[config.mk]
export PLATFORM = ihp-sg13g2
export DESIGN_NAME = majority_voter_seq
export DESIGN_NICKNAME = d
export VERILOG_FILES = /design/src/rtl/majority_pkg.sv /design/src/rtl/majority_filter.sv /design/src/rtl/majority_voter_seq.sv
export SDC_FILE = /design/constraint.sdc
export NUM_CORES = 1
export LEC_CHECK = 0
export BUFFER_PORTS_ARGS = -buffer_cell sg13g2_buf_2
export CORE_ASPECT_RATIO = 0.9
export CORE_MARGIN = 25
export CORE_UTILIZATION = 45
export CTS_CLUSTER_DIAMETER = 80
export DETAILED_ROUTE_END_ITERATION = 16
export GPL_TIMING_DRIVEN = 0
export PLACE_DENSITY = 0.67
export SYNTH_ARGS = -nofsm -noshare
export SYNTH_HDL_FRONTEND = slang
export SYNTH_SLANG_ARGS = --single-unit
[constraint.sdc]
create_clock -name clk -period 1.35 [get_ports clk]
set_input_delay 0 -clock clk [delete_from_list [all_inputs] [get_ports clk]]
set_output_delay 0 -clock clk [all_outputs]
set_load 0.01 [all_outputs]
[src/rtl/majority_pkg.sv]
// Shared types and helpers for the sequential majority voter.
// Holds the filter state encoding, a popcount helper and the default threshold rule.
package majority_pkg;

    typedef enum logic [1:0] {
        S0,
        P1,
        S1,
        P0
    } filt_state_t;

    // Callers zero-extend their vote vector to 32 bits, so NUM_IN is limited to 32.
    function automatic int unsigned popcount(input logic [31:0] i_vec);
        int unsigned n;
        n = 0;
        for (int i = 0; i < 32; i++) begin
            n += {31'b0, i_vec[i]};
        end
        return n;
    endfunction

    function automatic int unsigned default_thresh(input int unsigned num_in);
        return (num_in / 2) + 1;
    endfunction

endpackage

[src/rtl/majority_filter.sv]
// Hold-count debounce filter for the raw majority decision.
// The filtered output flips only after HOLD consecutive valid samples that oppose it.
module majority_filter
    import majority_pkg::*;
#(
    parameter int HOLD = 3
) (
    input  logic clk,
    input  logic rst_n,
    input  logic i_valid,
    input  logic i_raw,
    output logic o_filt
);

    localparam int RUN_W = $clog2(HOLD + 1);
    localparam logic [RUN_W-1:0] HOLD_V  = RUN_W'(HOLD);
    localparam logic [RUN_W-1:0] RUN_ONE = RUN_W'(1);

    filt_state_t      r_state;
    logic [RUN_W-1:0] r_run;
    logic [RUN_W-1:0] w_run_next;

    assign w_run_next = r_run + RUN_ONE;

    // Bubbles leave both state and run untouched; only valid samples advance the FSM.
    always_ff @(posedge clk or negedge rst_n) begin
        if (!rst_n) begin
            r_state <= S0;
            r_run   <= '0;
            o_filt  <= 1'b0;
        end else if (i_valid) begin
            case (r_state)
                S0: begin
                    if (i_raw) begin
                        if (HOLD == 1) begin
                            r_state <= S1;
                            o_filt  <= 1'b1;
                        end else begin
                            r_state <= P1;
                            r_run   <= RUN_ONE;
                        end
                    end
                end
                P1: begin
                    if (i_raw) begin
                        if (w_run_next == HOLD_V) begin
                            r_state <= S1;
                            r_run   <= '0;
                            o_filt  <= 1'b1;
                        end else begin
                            r_run <= w_run_next;
                        end
                    end else begin
                        r_state <= S0;
                        r_run   <= '0;
                    end
                end
                S1: begin
                    if (!i_raw) begin
                        if (HOLD == 1) begin
                            r_state <= S0;
                            o_filt  <= 1'b0;
                        end else begin
                            r_state <= P0;
                            r_run   <= RUN_ONE;
                        end
                    end
                end
                P0: begin
                    if (!i_raw) begin
                        if (w_run_next == HOLD_V) begin
                            r_state <= S0;
                            r_run   <= '0;
                            o_filt  <= 1'b0;
                        end else begin
                            r_run <= w_run_next;
                        end
                    end else begin
                        r_state <= S1;
                        r_run   <= '0;
                    end
                end
                default: begin
                    r_state <= S0;
                    r_run   <= '0;
                    o_filt  <= 1'b0;
                end
            endcase
        end
    end

endmodule

[src/rtl/majority_voter_seq.sv]
// Two-stage clocked N-input majority voter with debounced output
// and per-input saturating disagreement counters.
module majority_voter_seq
    import majority_pkg::*;
#(
    parameter int NUM_IN = 5,
    parameter int THRESH = default_thresh(NUM_IN),
    parameter int HOLD   = 3,
    parameter int CNT_W  = 8
) (
    input  logic                      clk,
    input  logic                      rst_n,
    input  logic                      i_in_valid,
    input  logic [NUM_IN-1:0]         i_in_votes,
    input  logic                      i_clr_cnt,
    output logic                      o_out_valid,
    output logic                      o_maj_raw,
    output logic                      o_maj_filt,
    output logic [NUM_IN-1:0]         o_disagree,
    output logic [NUM_IN*CNT_W-1:0]   o_err_cnt
);

    localparam int CW = $clog2(NUM_IN + 1);
    localparam logic [CW-1:0]    THRESH_V = CW'(THRESH);
    localparam logic [CNT_W-1:0] CNT_MAX  = '1;
    localparam logic [CNT_W-1:0] CNT_ONE  = CNT_W'(1);

    logic              r_s1_valid;
    logic [NUM_IN-1:0] r_s1_votes;
    logic [CW-1:0]     r_s1_count;
    logic [CW-1:0]     w_count;
    logic              w_raw;
    logic [NUM_IN-1:0] w_disagree;
    logic [CNT_W-1:0]  r_err_cnt [NUM_IN];

    assign w_count    = CW'(popcount(32'(i_in_votes)));
    assign w_raw      = (r_s1_count >= THRESH_V);
    assign w_disagree = r_s1_votes ^ {NUM_IN{w_raw}};

    always_ff @(posedge clk or negedge rst_n) begin
        if (!rst_n) begin
            r_s1_valid <= 1'b0;
            r_s1_votes <= '0;
            r_s1_count <= '0;
        end else begin
            r_s1_valid <= i_in_valid;
            if (i_in_valid) begin
                r_s1_votes <= i_in_votes;
                r_s1_count <= w_count;
            end
        end
    end

    // Decision outputs hold their last value across bubbles; only out_valid drops.
    always_ff @(posedge clk or negedge rst_n) begin
        if (!rst_n) begin
            o_out_valid <= 1'b0;
            o_maj_raw   <= 1'b0;
            o_disagree  <= '0;
        end else begin
            o_out_valid <= r_s1_valid;
            if (r_s1_valid) begin
                o_maj_raw  <= w_raw;
                o_disagree <= w_disagree;
            end
        end
    end

    // Clear takes priority over a coincident increment.
    always_ff @(posedge clk or negedge rst_n) begin
        if (!rst_n) begin
            for (int i = 0; i < NUM_IN; i++) begin
                r_err_cnt[i] <= '0;
            end
        end else if (i_clr_cnt) begin
            for (int i = 0; i < NUM_IN; i++) begin
                r_err_cnt[i] <= '0;
            end
        end else if (r_s1_valid) begin
            for (int i = 0; i < NUM_IN; i++) begin
                if (w_disagree[i] && (r_err_cnt[i] != CNT_MAX)) begin
                    r_err_cnt[i] <= r_err_cnt[i] + CNT_ONE;
                end
            end
        end
    end

    for (genvar g = 0; g < NUM_IN; g++) begin : g_pack
        assign o_err_cnt[g*CNT_W +: CNT_W] = r_err_cnt[g];
    end

    majority_filter #(
        .HOLD (HOLD)
    ) u_filter (
        .clk     (clk),
        .rst_n   (rst_n),
        .i_valid (r_s1_valid),
        .i_raw   (w_raw),
        .o_filt  (o_maj_filt)
    );

endmodule

[ihp-sg13g2_excerpts/config.mk]
# Some lines of ihp-sg13g2/config.mk
# The design's config.mk overrides what is set with ?=.
export DONT_USE_CELLS += \
sg13g2_lgcp_1 \
sg13g2_sighold \
sg13g2_slgcp_1 \
sg13g2_dfrbp_2
export IO_PLACER_V ?= Metal2
export IO_PLACER_H ?= Metal3
export MIN_ROUTING_LAYER    ?= Metal2
export MAX_ROUTING_LAYER    ?= Metal5
[ihp-sg13g2_excerpts/tech.lef]
# Some lines of ihp-sg13g2/lef/sg13g2_tech.lef
LAYER Metal1
  TYPE ROUTING ;
  DIRECTION HORIZONTAL ;
  PITCH 0.42 ;
  WIDTH 0.16 ;
END Metal1
LAYER Metal2
  TYPE ROUTING ;
  DIRECTION VERTICAL ;
  PITCH 0.48 ;
  WIDTH 0.20 ;
END Metal2
LAYER Metal3
  TYPE ROUTING ;
  DIRECTION HORIZONTAL ;
  PITCH 0.42 ;
  WIDTH 0.20 ;
END Metal3
LAYER Metal4
  TYPE ROUTING ;
  DIRECTION VERTICAL ;
  PITCH 0.48 ;
  WIDTH 0.20 ;
END Metal4
LAYER Metal5
  TYPE ROUTING ;
  DIRECTION HORIZONTAL ;
  PITCH 0.42 ;
  WIDTH 0.20 ;
END Metal5
# Some lines of ihp-sg13g2/lef/sg13g2_stdcell.lef
SITE CoreSite
  CLASS CORE ;
  SIZE 0.48 BY 3.78 ;
END CoreSite
[ihp-sg13g2_excerpts/setRC.tcl]
# Some lines of ihp-sg13g2/setRC.tcl
# Resistance in kohm and capacitance in pF, per um of wire. Final timing uses extracted values instead.
set_layer_rc -layer Metal2 -resistance 2.53519E-03 -capacitance 1.69121E-04
set_layer_rc -layer Metal3 -resistance 1.54329E-03 -capacitance 1.82832E-04
set_layer_rc -layer Metal4 -resistance 6.31424E-04 -capacitance 1.66454E-04
set_layer_rc -layer Metal5 -resistance 6.84051E-04 -capacitance 8.57431E-05
set_wire_rc -signal -resistance 2.07259E-03 -capacitance 1.73072E-04
set_wire_rc -clock -resistance 2.48603E-03 -capacitance 1.44812E-04
[ihp-sg13g2_excerpts/cells.lib]
/* Excerpt of the cell library that the flow read, with its values unchanged. Cells: for some kinds
   of gate, the type with the most instances after synthesis (run 1). Some cells of the worst setup
   path after layout (run 1) are included. Some of that path's arcs have their delay table, in full.
   Other cells, attributes and tables are omitted. */
/* ihp-sg13g2/lib/sg13g2_stdcell_typ_1p20V_25C.lib */
library (sg13g2_stdcell_typ_1p20V_25C) {
  delay_model : table_lookup;
  capacitive_load_unit (1,pf);
  leakage_power_unit : "1pW";
  time_unit : "1ns";
  voltage_unit : "1V";
  nom_temperature : 25;
  nom_voltage : 1.2;
  operating_conditions (sg13g2_stdcell_typ_1p20V_25C) {
    process : 1;
    temperature : 25;
    voltage : 1.2;
  }
  lu_table_template (TIMING_DELAY_7x7ds1) {
    variable_1 : input_net_transition;
    variable_2 : total_output_net_capacitance;
  }
  cell (sg13g2_a21oi_1) {
    area : 9.072;
    cell_leakage_power : 114.477;
    pin (Y) {
      direction : "output";
      function : "!((A1*A2)+B1)";
    }
    pin (A1) {
      direction : "input";
      capacitance : 0.00301392;
    }
    pin (A2) {
      direction : "input";
      capacitance : 0.00304949;
    }
    pin (B1) {
      direction : "input";
      capacitance : 0.00287829;
    }
  }
  cell (sg13g2_buf_4) {
    area : 14.5152;
    pin (X) {
      direction : "output";
      function : "A";
      timing () {
        related_pin : "A";
        timing_sense : positive_unate;
        timing_type : combinational;
        cell_fall (TIMING_DELAY_7x7ds1) {
          index_1 ("0.0186, 0.0966, 0.174, 0.3294, 0.6408, 1.263, 2.5074");
          index_2 ("0.001, 0.0936, 0.156, 0.2592, 0.432, 0.72, 1.2");
          values ( \
            "0.0624446, 0.126646, 0.162059, 0.219971, 0.3164, 0.47678, 0.744084", \
            "0.0998451, 0.165055, 0.200625, 0.258456, 0.354944, 0.515315, 0.782426", \
            "0.124525, 0.191821, 0.227359, 0.285247, 0.381483, 0.541902, 0.809068", \
            "0.159644, 0.231784, 0.267445, 0.325087, 0.421314, 0.581694, 0.848629", \
            "0.206049, 0.287523, 0.324136, 0.381138, 0.476863, 0.636349, 0.903047", \
            "0.260422, 0.356317, 0.393672, 0.451581, 0.546171, 0.704788, 0.970741", \
            "0.316414, 0.433542, 0.476436, 0.536923, 0.632485, 0.792146, 1.05667" \
          );
        }
      }
    }
    pin (A) {
      direction : "input";
      capacitance : 0.00370215;
    }
  }
  cell (sg13g2_dfrbpq_1) {
    area : 48.9888;
    cell_leakage_power : 510.516;
    pin (Q) {
      direction : "output";
      function : "IQ";
    }
    pin (CLK) {
      direction : "input";
      capacitance : 0.00276968;
    }
    pin (D) {
      direction : "input";
      capacitance : 0.00141962;
    }
    pin (RESET_B) {
      direction : "input";
      capacitance : 0.00508666;
    }
    ff (IQ,IQN) {
      clear : "RESET_B'";
      clocked_on : "CLK";
      next_state : "D";
    }
  }
  cell (sg13g2_nor2_1) {
    area : 7.2576;
    cell_leakage_power : 82.9235;
    pin (Y) {
      direction : "output";
      function : "!(A+B)";
    }
    pin (A) {
      direction : "input";
      capacitance : 0.00304068;
    }
    pin (B) {
      direction : "input";
      capacitance : 0.00291906;
    }
  }
  cell (sg13g2_nor3_2) {
    area : 16.3296;
    pin (Y) {
      direction : "output";
      function : "!(A+B+C)";
      timing () {
        related_pin : "C";
        timing_sense : negative_unate;
        timing_type : combinational;
        cell_rise (TIMING_DELAY_7x7ds1) {
          index_1 ("0.0186, 0.0966, 0.174, 0.3294, 0.6408, 1.263, 2.5074");
          index_2 ("0.001, 0.0468, 0.078, 0.1296, 0.216, 0.36, 0.6");
          values ( \
            "0.0462979, 0.253526, 0.390759, 0.617562, 0.997037, 1.62928, 2.68308", \
            "0.0695274, 0.282839, 0.420789, 0.648393, 1.02916, 1.66096, 2.71514", \
            "0.0837911, 0.313448, 0.451341, 0.678827, 1.05892, 1.69223, 2.74592", \
            "0.103388, 0.372808, 0.514885, 0.74282, 1.1224, 1.75539, 2.80949", \
            "0.131708, 0.469908, 0.631673, 0.872589, 1.25616, 1.88833, 2.94145", \
            "0.171893, 0.606864, 0.806901, 1.08925, 1.50625, 2.1514, 3.20189", \
            "0.229713, 0.794729, 1.05377, 1.40776, 1.91268, 2.63493, 3.73142" \
          );
        }
      }
    }
    pin (A) {
      direction : "input";
      capacitance : 0.00575969;
    }
    pin (B) {
      direction : "input";
      capacitance : 0.0057518;
    }
    pin (C) {
      direction : "input";
      capacitance : 0.00557185;
    }
  }
}
* Use of the excerpt's cells after synthesis (run 1)
** Cells by type
- dfrbpq_1 :: number 61, area of all instances 2988.3 µm²
- a21oi_1 :: number 29, area of all instances 263.1 µm²
- nor2_1 :: number 28, area of all instances 203.2 µm²
- nor3_2 :: number 6, area of all instances 98.0 µm²
- types not in the excerpt (30) :: number 189, area of all instances 2023.1 µm²
- all cells :: number 313, area of all instances 5575.7 µm²

* Cell delays on the worst setup path of the routed design (run 1)
With extracted wires. A load is pins plus wire; the timer also models wire resistance, so a delay can differ from the table's value at that load.
** Launch
- Path kind :: reg-to-reg
- Launch clock arrival :: 0.3322 ns
** Arcs
- dfrbpq_2 :: timing arc CLK->Q, transitions rise->fall, wire delay to the input 0.0000 ns, input transition 0.0335 ns, load 0.0151 pF, cell delay 0.1931 ns
- a21o_2 :: timing arc A2->X, transitions fall->fall, wire delay to the input 0.0002 ns, input transition 0.0361 ns, load 0.0260 pF, cell delay 0.1748 ns
- buf_8 :: timing arc A->X, transitions fall->fall, wire delay to the input 0.0007 ns, input transition 0.0646 ns, load 0.0182 pF, cell delay 0.0911 ns
- buf_4 :: timing arc A->X, transitions fall->fall, wire delay to the input 0.0002 ns, input transition 0.0238 ns, load 0.0405 pF, cell delay 0.0920 ns
- o21ai_1 :: timing arc A2->Y, transitions fall->rise, wire delay to the input 0.0007 ns, input transition 0.0443 ns, load 0.0259 pF, cell delay 0.2449 ns
- nor2_2 :: timing arc A->Y, transitions rise->fall, wire delay to the input 0.0003 ns, input transition 0.2792 ns, load 0.0219 pF, cell delay 0.1425 ns
- and4_1 :: timing arc D->X, transitions fall->fall, wire delay to the input 0.0002 ns, input transition 0.0988 ns, load 0.0067 pF, cell delay 0.1317 ns
- nor3_2 :: timing arc C->Y, transitions fall->rise, wire delay to the input 0.0000 ns, input transition 0.0348 ns, load 0.0033 pF, cell delay 0.0614 ns
** At the end point
- Arrival :: 1.4662 ns
- Required time :: 1.5549 ns
- Path slack :: 0.0887 ns

==> results of run 1 <==
## sequential cells by signal, summed over array words and instances, names as in the netlist
signal,cells
r_s1_valid,1
r_s1_count,3
o_err_cnt,40
u_filter.r_run,2
o_disagree,5
u_filter.r_state,2
r_s1_votes,5
o_maj_raw,1
o_out_valid,1
u_filter.o_filt,1
## power by group
part / internal [uW] / total, uW / switching (uW)
clock: 898 / 1410 / 507
combinational: 242 / 518 / 276
sequential: 2660 / 2770 / 104
## per-stage QoR
step	power, uW	TNS [ns]	std cells
after global routing	4860	0	416
final	4690	0	416
after CTS	4700	0	415
after floorplan	3060	0	313
after detailed placement	3280	-0.00810	385
after global placement	3240	0	368
## critical path: cells and delay by family (launching register included)
family | cells | cell delay [ns]
compound gates | 2 | 0.41
simple gates | 3 | 0.33
flops | 1 | 0.19
buf+inv | 2 | 0.18
## what timing repair did
action,CTS,global route
setup buffers,3,1
hold buffers,7,0
gates resized for setup,1,5
setup endpoints to repair,3,21
endpoints found under the hold margin,9,0
pin swaps,2,4
## cell families after synthesis
group	after synthesis	synth area share, %
flops	61	53.6
compound gates	54	9.21
xor+xnor	18	4.69
buf+inv	27	3.25
simple gates	135	23.4
mux	18	5.89
## routing by layer
metal   wire [microns]  vias to the layer above
Metal3            5370                       51
Metal1               -                     1347
Metal4             199                        2
Metal5              21                        -
Metal2            5680                     1140
## layout by cell type, fill, tap and decap left out, types with 2 or more instances in the layout
master / count
and4_1: 7
a21oi_1: 29
nand3_1: 12
dfrbpq_1: 58
nor3_1: 16
nor2_1: 28
and2_2: 2
a21o_1: 2
inv_1: 21
nor4_1: 4
buf_2: 57
and2_1: 16
nand2b_1: 4
nand3b_1: 2
buf_4: 2
mux2_1: 17
o21ai_1: 20
buf_1: 26
and3_1: 5
buf_8: 17
dfrbpq_2: 3
dlygate4sd3_1: 7
nor2b_1: 7
nand4_1: 7
nand2_1: 14
xnor2_1: 17
nor3_2: 6
## worst paths after layout
path,from,to,slack [ns],cells past startpoint
min in group asynchronous,rst_n,o_err_cnt[4],0.16,3
min reg2reg,r_s1_valid,o_out_valid,0.28,0
max reg2reg,r_s1_count[1],o_err_cnt[18],0.09,7
min,i_in_valid,r_s1_valid,0.14,2
max in group asynchronous,rst_n,o_err_cnt[1],0.63,5
max,r_s1_count[1],o_err_cnt[18],0.09,7
## cell type report
cell class	count	share of cell area (%)
plain buffers	9	1.23
clock buffers	17	5.79
clock inverters	3	0.241
inverters	18	1.45
multi-input cells	225	35.6
flip-flops and latches	61	44.3
repair buffers	83	11.5
==> results.yml, run 1 <==
outcome:
  status: "finished, violations left"
  violations: "fanout limit"
global_route:
  grt_usage_pct: 6.10
  metal3_usage_pct: 10.2
  grt_first_pass_wirelength_microns: 17800
  use_metal2_pct: 14.7
  antenna_found_initial: 0
  grt_util_metal4_pct: 0
  grt_pass1_vias: 2619
  grt_max_degree: 17
  grt_overflow: 0
  gr-max-usage-layer: "Metal2"
sta:
  hold_viol_final: 0
  setup_slack_ns: 0.0887
  period_share_pct: 93.4
  drv_fanout: 1
  worst_slew_pin_slew_ns: 0.280
  setup_viol: 0
  final_max_slew_viol_count: 0
  grt_setup_unrepaired: "no"
  layout_min_cycle_time_ns: 1.26
  fmax_mhz: 793
  finalHoldWorstSlack_ns: 0.138
  fin_skew_ns: 0.00750
  relSlewSlack_pct: 88.8
route:
  drt-wirelength-per-cell_microns: 27.1
  vias: 2540
  wirelength_microns: 11300
  viasPerCell: 6.11
  dr.pass1.iters: 4
  ant_nets: 0
  drt_iter0_markers: 144
  drc_errors: 0
floorplanning:
  fp.coreArea_sq_mm: 0.0119
  die_w_microns: 167
  start_util_pct: 46.8
  tapCellCount: 0
  rows: 27
  die_h_microns: 156
  io-pin-count: 57
  die-area_sq_mm: 0.0260
logic_synthesis:
  ys_seq_area_share_pct: 53.6
  synth_seq_cells: 61
  synth_cell_types: 34
  yosysMostFrequentCell: "dfrbpq_1"
  syn-instance-count: 313
  avgSynthCellArea_sq_um: 17.8
  synthFlopType: "dfrbpq_1"
  synth_common_cells: "dfrbpq_1 (61), a21oi_1 (29), nor2_1 (28)"
  netlist.area_leader.share_pct: 53.6
  syn_nets: 322
  yosysWarnings: 1
  syn_area_sq_mm: 0.00558
  yosys-top-cells-area: "dfrbpq_1 (54%), mux2_1 (5.5%), a21oi_1 (4.7%), xnor2_1 (4.4%), nor2_1 (3.6%)"
  synth_top_cell_by_area: "dfrbpq_1"
finish:
  register_area_sq_mm: 0.00299
  multiInputGateArea_sq_mm: 0.00241
  final_cell_area_sq_mm: 0.00676
  nFillCells: 649
  fin_nets: 424
  n_antenna_cell: 0
  syn2layout_area_growth_pct: 21.3
  drive_above_1_share_pct: 22.4
  fin_util_pct: 56.8
setup_path:
  crit_path_max_incr_delay_ns: 0.24
  cp.arrival_ns: 1.47
  crit_slowest_cell: "o21ai_1"
  worstSetupEndpointType: "flip-flop"
  worst-setup-path-type: "flip-flop to flip-flop"
  crit_path_start_kind: "flip-flop"
  required_ns: 1.55
  crit_chain: "a21o_2, buf_8, buf_4, o21ai_1, nor2_2, and4_1, nor3_2"
  path_max_fanout: 8
placed_design:
  place.gp.congestion: 0.532
  dp_slack_ns: -0.00810
  port_buffers: 55
  hpwl_microns: 8700
  place_area_sq_mm: 0.00620
power:
  power_density_mw_per_mm2: 693
  leakage_uw: 0.360
  vdd_drop_max_mv: 6.47
cts:
  cts_tree: "done"
  cts_buffers: 17
  clock_path_buffers: 2
  clock_sinks: 61
  clk_pin_slew_ns: 0.03
  clock_latency_ns: 0.33
  ctsRootBufferMaster: "buf_4"
  cts-htree-levels: 4
run:
  cap_viol_max_count: 0
min_path:
  hp-class: "primary input to flip-flop"
No activity file was read; power rests on OpenSTA's default activity.
==> inputs of run 2 (changes only) <==
==> constraint.sdc (replaced) <==
create_clock -name clk -period 1.35 [get_ports clk]
set_input_delay 0.27 -clock clk [delete_from_list [all_inputs] [get_ports clk]]
set_output_delay 0.27 -clock clk [all_outputs]
set_load 0.01 [all_outputs]
==> results.yml, run 2 (synthesized netlist as in run 1, its figures left out) <==
outcome:
  status: "finished, violations left"
  violations: "fanout limit"
setup_path:
  worstSetupEndpointType: "flip-flop"
  reg2reg_depth: 7
  worst-setup-path-type: "flip-flop to flip-flop"
  r2r_end: "o_err_cnt[18]"
  required_ns: 1.55
  r2r_setup_slack_ns: 0.08
  crit_path_start_kind: "flip-flop"
  path_max_fanout: 8
  cp.arrival_ns: 1.47
  r2r-start: "r_s1_count[1]"
cts:
  hold_buffers: 0
  clock_path_buffers: 2
  cts_buffers: 17
  cts_tree: "done"
  clk_pin_slew_ns: 0.03
  cts-htree-levels: 4
  clock_latency_ns: 0.33
  ctsRootBufferMaster: "buf_4"
  clock_sinks: 61
finish:
  n_antenna_cell: 0
  final_common_cell: "dfrbpq_1"
  layout_common_cells: "dfrbpq_1 (58), buf_2 (57), a21oi_1 (29)"
  syn2layout_area_growth_pct: 19.3
  drive_above_1_share_pct: 22.7
  largest_reg_flops: 40
  fin_nets: 417
route:
  drt_iter0_markers: 151
  drc_errors: 0
  vias: 2516
  drt-wirelength-per-cell_microns: 27.4
  dr.pass1.iters: 4
  ant_nets: 0
  viasPerCell: 6.15
  wirelength_microns: 11200
sta:
  fin_skew_ns: 0.00741
  final_max_slew_viol_count: 0
  period_share_pct: 93.7
  fmax_mhz: 790
  setup_viol: 0
  hold_viol_final: 0
  relSlewSlack_pct: 88.8
  setup_slack_ns: 0.0844
  layout_min_cycle_time_ns: 1.27
  finalHoldWorstSlack_ns: 0.0331
  grt_setup_unrepaired: "no"
  setup_tns_ns: 0
  drv_fanout: 1
  worst_slew_pin_slew_ns: 0.281
floorplanning:
  start_util_pct: 46.8
  io-pin-count: 57
  rows: 27
  tapCellCount: 0
  die-area_sq_mm: 0.0260
  fp.coreArea_sq_mm: 0.0119
  die_w_microns: 167
  die_h_microns: 156
run:
  cap_viol_max_count: 0
power:
  vdd_drop_max_mv: 6.47
  power_uw: 4680
  leakage_uw: 0.363
  power_density_mw_per_mm2: 703
placed_design:
  hpwl_microns: 8700
  port_buffers: 55
  place.gp.congestion: 0.532
  dp_slack_ns: -0.0258
min_path:
  hold_start: "i_in_valid"
  whs_endpoint: "r_s1_valid"
  hp-class: "primary input to flip-flop"
  worstHoldPathCells: 1
global_route:
  antenna_found_initial: 0
  gr-max-usage-layer: "Metal2"
  grt_first_pass_wirelength_microns: 17700
  grt_overflow: 0
  metal3_usage_pct: 10.2
  grt_util_metal4_pct: 0
  grt_max_degree: 17
  use_metal2_pct: 14.5
  grt_pass1_vias: 2596
  grt_usage_pct: 6.07
run 2: critical path, stage by stage, from the launching register on:
cell and delay (ns):
dfrbpq_2 0.19, a21o_2 0.17, buf_8 0.09, buf_4 0.09, o21ai_1 0.25, nor2_2 0.14, and4_1 0.13, nor3_2 0.06
run 2: layer usage:
layer | vias up | part of all wire, % | wire (microns)
Metal5 | - | 0 | 0
Metal4 | 0 | 1.9 | 216
Metal3 | 50 | 48 | 5420
Metal2 | 1133 | 50 | 5590
Metal1 | 1333 | - | -
run 2: timing repair:
action,in CTS,in global routing
setup buffers,3,1
endpoints found under the hold margin,0,0
gates resized for setup,1,5
endpoints found under the setup margin,3,21
pin swaps,2,4
run 2: worst max-delay path by stage:
stage | startpoint | to | slack [ns] | depth (start not counted)
2_1_floorplan | r_s1_count[0] | o_err_cnt[14] | 0.29 | 6
3_3_place_gp | rst_n | o_err_cnt[1] | 0.07 | 1
3_5_place_dp | rst_n | o_err_cnt[1] | -0.03 | 5
4_1_cts | r_s1_valid | o_err_cnt[16] | 0.02 | 6
5_1_grt | r_s1_count[1] | o_err_cnt[18] | 0.0007 | 7
6_report | r_s1_count[1] | o_err_cnt[18] | 0.08 | 7
run 2: metrics by stage:
| stage | util (%) | cell area [sq um] | std cells |
|---|---|---|---|
| after CTS | 55.7 | 6630 | 408 |
| after global routing | 55.9 | 6650 | 409 |
| final | 55.9 | 6650 | 409 |
| after floorplan | - | 5580 | 313 |
| after detailed placement | 52.1 | 6200 | 385 |
| after global placement | 51.0 | 6070 | 368 |
run 2: area by class of cell:
cell class / count / area [sq um]
Sequential cell: 61 / 2990
Fill cell: 662 / 5250
Clock buffer: 17 / 392
Buffer: 9 / 83.5
Inverter: 18 / 98.0
Timing Repair Buffer: 76 / 660
Clock inverter: 3 / 16.3
Multi-Input combinational cell: 225 / 2410
run 2: where the power goes:
group	switching [uW]	internal [uW]
sequential	104	2660
clock	507	898
combinational	275	231
total	886	3790
==> inputs of run 3 (changes only) <==
--- a/config.mk
+++ b/config.mk
@@ -13,6 +13,7 @@
 export DETAILED_ROUTE_END_ITERATION = 16
 export GPL_TIMING_DRIVEN = 0
 export PLACE_DENSITY = 0.67
+export RECOVER_POWER = 50
 export SYNTH_ARGS = -nofsm -noshare
 export SYNTH_HDL_FRONTEND = slang
 export SYNTH_SLANG_ARGS = --single-unit
==> results.yml, run 3 (synthesized netlist as in run 1, its figures left out) <==
cts:
  cts_buffers: 17
  clock_path_buffers: 2
  ctsRootBufferMaster: "buf_4"
  clock_sinks: 61
  clk_pin_slew_ns: 0.03
  clock_latency_ns: 0.33
  cts-htree-levels: 4
  cts_tree: "done"
setup_path:
  worstSetupEndpointType: "flip-flop"
  setup.worst_path.end: "o_err_cnt[38]"
  reg2reg_depth: 7
  worst-setup-path-type: "flip-flop to flip-flop"
  cp.arrival_ns: 1.48
  crit_path_start_kind: "flip-flop"
  path_max_fanout: 8
  r2r_end: "o_err_cnt[38]"
  r2r-start: "r_s1_count[1]"
  cp-startpoint: "r_s1_count[1]"
  r2r_setup_slack_ns: 0.09
  required_ns: 1.56
floorplanning:
  die-area_sq_mm: 0.0260
  rows: 27
  start_util_pct: 46.8
  die_w_microns: 167
  io-pin-count: 57
  die_h_microns: 156
  tapCellCount: 0
  fp.coreArea_sq_mm: 0.0119
placed_design:
  port_buffers: 55
  place_area_sq_mm: 0.00620
  place.gp.congestion: 0.532
  hpwl_microns: 8700
  dp_slack_ns: -0.0258
route:
  ant_nets: 0
  topRoutingLayerUsed: "Metal4"
  vias: 2523
  drt-metal2-wl_microns: 5620
  wirelength_microns: 11200
  drt-wirelength-per-cell_microns: 27.4
  drc_errors: 0
  viasPerCell: 6.17
  dr.pass1.iters: 4
  drt_iter0_markers: 152
  wl_metal3_microns: 5420
  wl_metal4_microns: 176
global_route:
  grt_pass1_vias: 2596
  grt_first_pass_wirelength_microns: 17700
  antenna_found_initial: 0
  grt_usage_pct: 6.07
  grt_overflow: 0
  grt_max_degree: 17
sta:
  final_max_slew_viol_count: 0
  fin_skew_ns: 0.00726
  setup_slack_ns: 0.0860
  period_share_pct: 93.6
  grt_setup_unrepaired: "no"
  fmax_mhz: 791
  relSlewSlack_pct: 89.0
  hold_viol_final: 0
  layout_min_cycle_time_ns: 1.26
  worst_slew_pin_slew_ns: 0.276
  setup_viol: 0
  finalHoldWorstSlack_ns: 0.0341
  drv_fanout: 1
finish:
  final_cell_area_sq_mm: 0.00661
  largest_reg_flops: 40
  register_area_sq_mm: 0.00299
  drive_above_1_share_pct: 17.6
  nFillCells: 665
  multiInputGateArea_sq_mm: 0.00241
  syn2layout_area_growth_pct: 18.6
  final_common_cell: "dfrbpq_1"
  fin_util_pct: 55.5
  n_antenna_cell: 0
  layout_common_cells: "dfrbpq_1 (58), buf_1 (47), buf_2 (36)"
  fin_nets: 417
min_path:
  hp-class: "primary input to flip-flop"
power:
  leakage_uw: 0.364
  vdd_drop_max_mv: 6.47
  power_density_mw_per_mm2: 706
  power_uw: 4670
run:
  cap_viol_max_count: 0
outcome:
  violations: "fanout limit"
  status: "finished, violations left"
[run 3: power breakdown]
| part | internal [uW] | switching, uW |
|---|---|---|
| clock network | 897 | 508 |
| registers | 2660 | 103 |
| logic | 219 | 276 |
| total | 3780 | 888 |
[run 3: worst min-delay path by stage]
| stage | endpoint | startpoint | cells past startpoint |
|---|---|---|---|
| CTS | r_s1_valid | i_in_valid | 1 |
| global placement | o_maj_raw | o_maj_raw | 2 |
| finish | r_s1_valid | i_in_valid | 1 |
| detailed placement | u_filter.o_filt | u_filter.r_state[1] | 1 |
| floorplan | o_out_valid | r_s1_valid | 0 |
| global route | r_s1_valid | i_in_valid | 1 |
[run 3: what timing repair did]
item / CTS / global route
pin swaps: 2 / 4
hold endpoints to repair: 0 / 0
endpoints found under the setup margin: 3 / 21
setup buffers: 3 / 1
resized for setup: 1 / 5
hold buffers: 0 / 0
[run 3: area by class of cell]
cell class,instances,area share (%)
sequential,61,45.3
multi-input combinational,225,36.4
timing repair buffer,76,9.41
clock buffer,17,5.93
inverter,18,1.48
buffer,9,1.26
clock inverter,3,0.247
[run 3: per-layer routing]
| layer | global-route usage (%) | vias up |
|---|---|---|
| Metal1 | - | 1335 |
| Metal2 | 14.5 | 1141 |
| Metal3 | 10.2 | 47 |
| Metal4 | 0 | 0 |
| Metal5 | 0 | - |
[run 3: worst max-delay path, stage by stage (launching register included)]
cell	delay [ns]
dfrbpq_2	0.19
a21o_2	0.17
buf_8	0.09
buf_4	0.09
xnor2_1	0.18
nor3_2	0.14
nand3_1	0.13
mux2_1	0.15
[run 3: through the flow]
stage          setup TNS (ns)  cells
4_1_cts                     0    408
2_1_floorplan               0    313
6_report                    0    409
5_1_grt                     0    409
3_5_place_dp           -0.207    385
3_3_place_gp                0    368
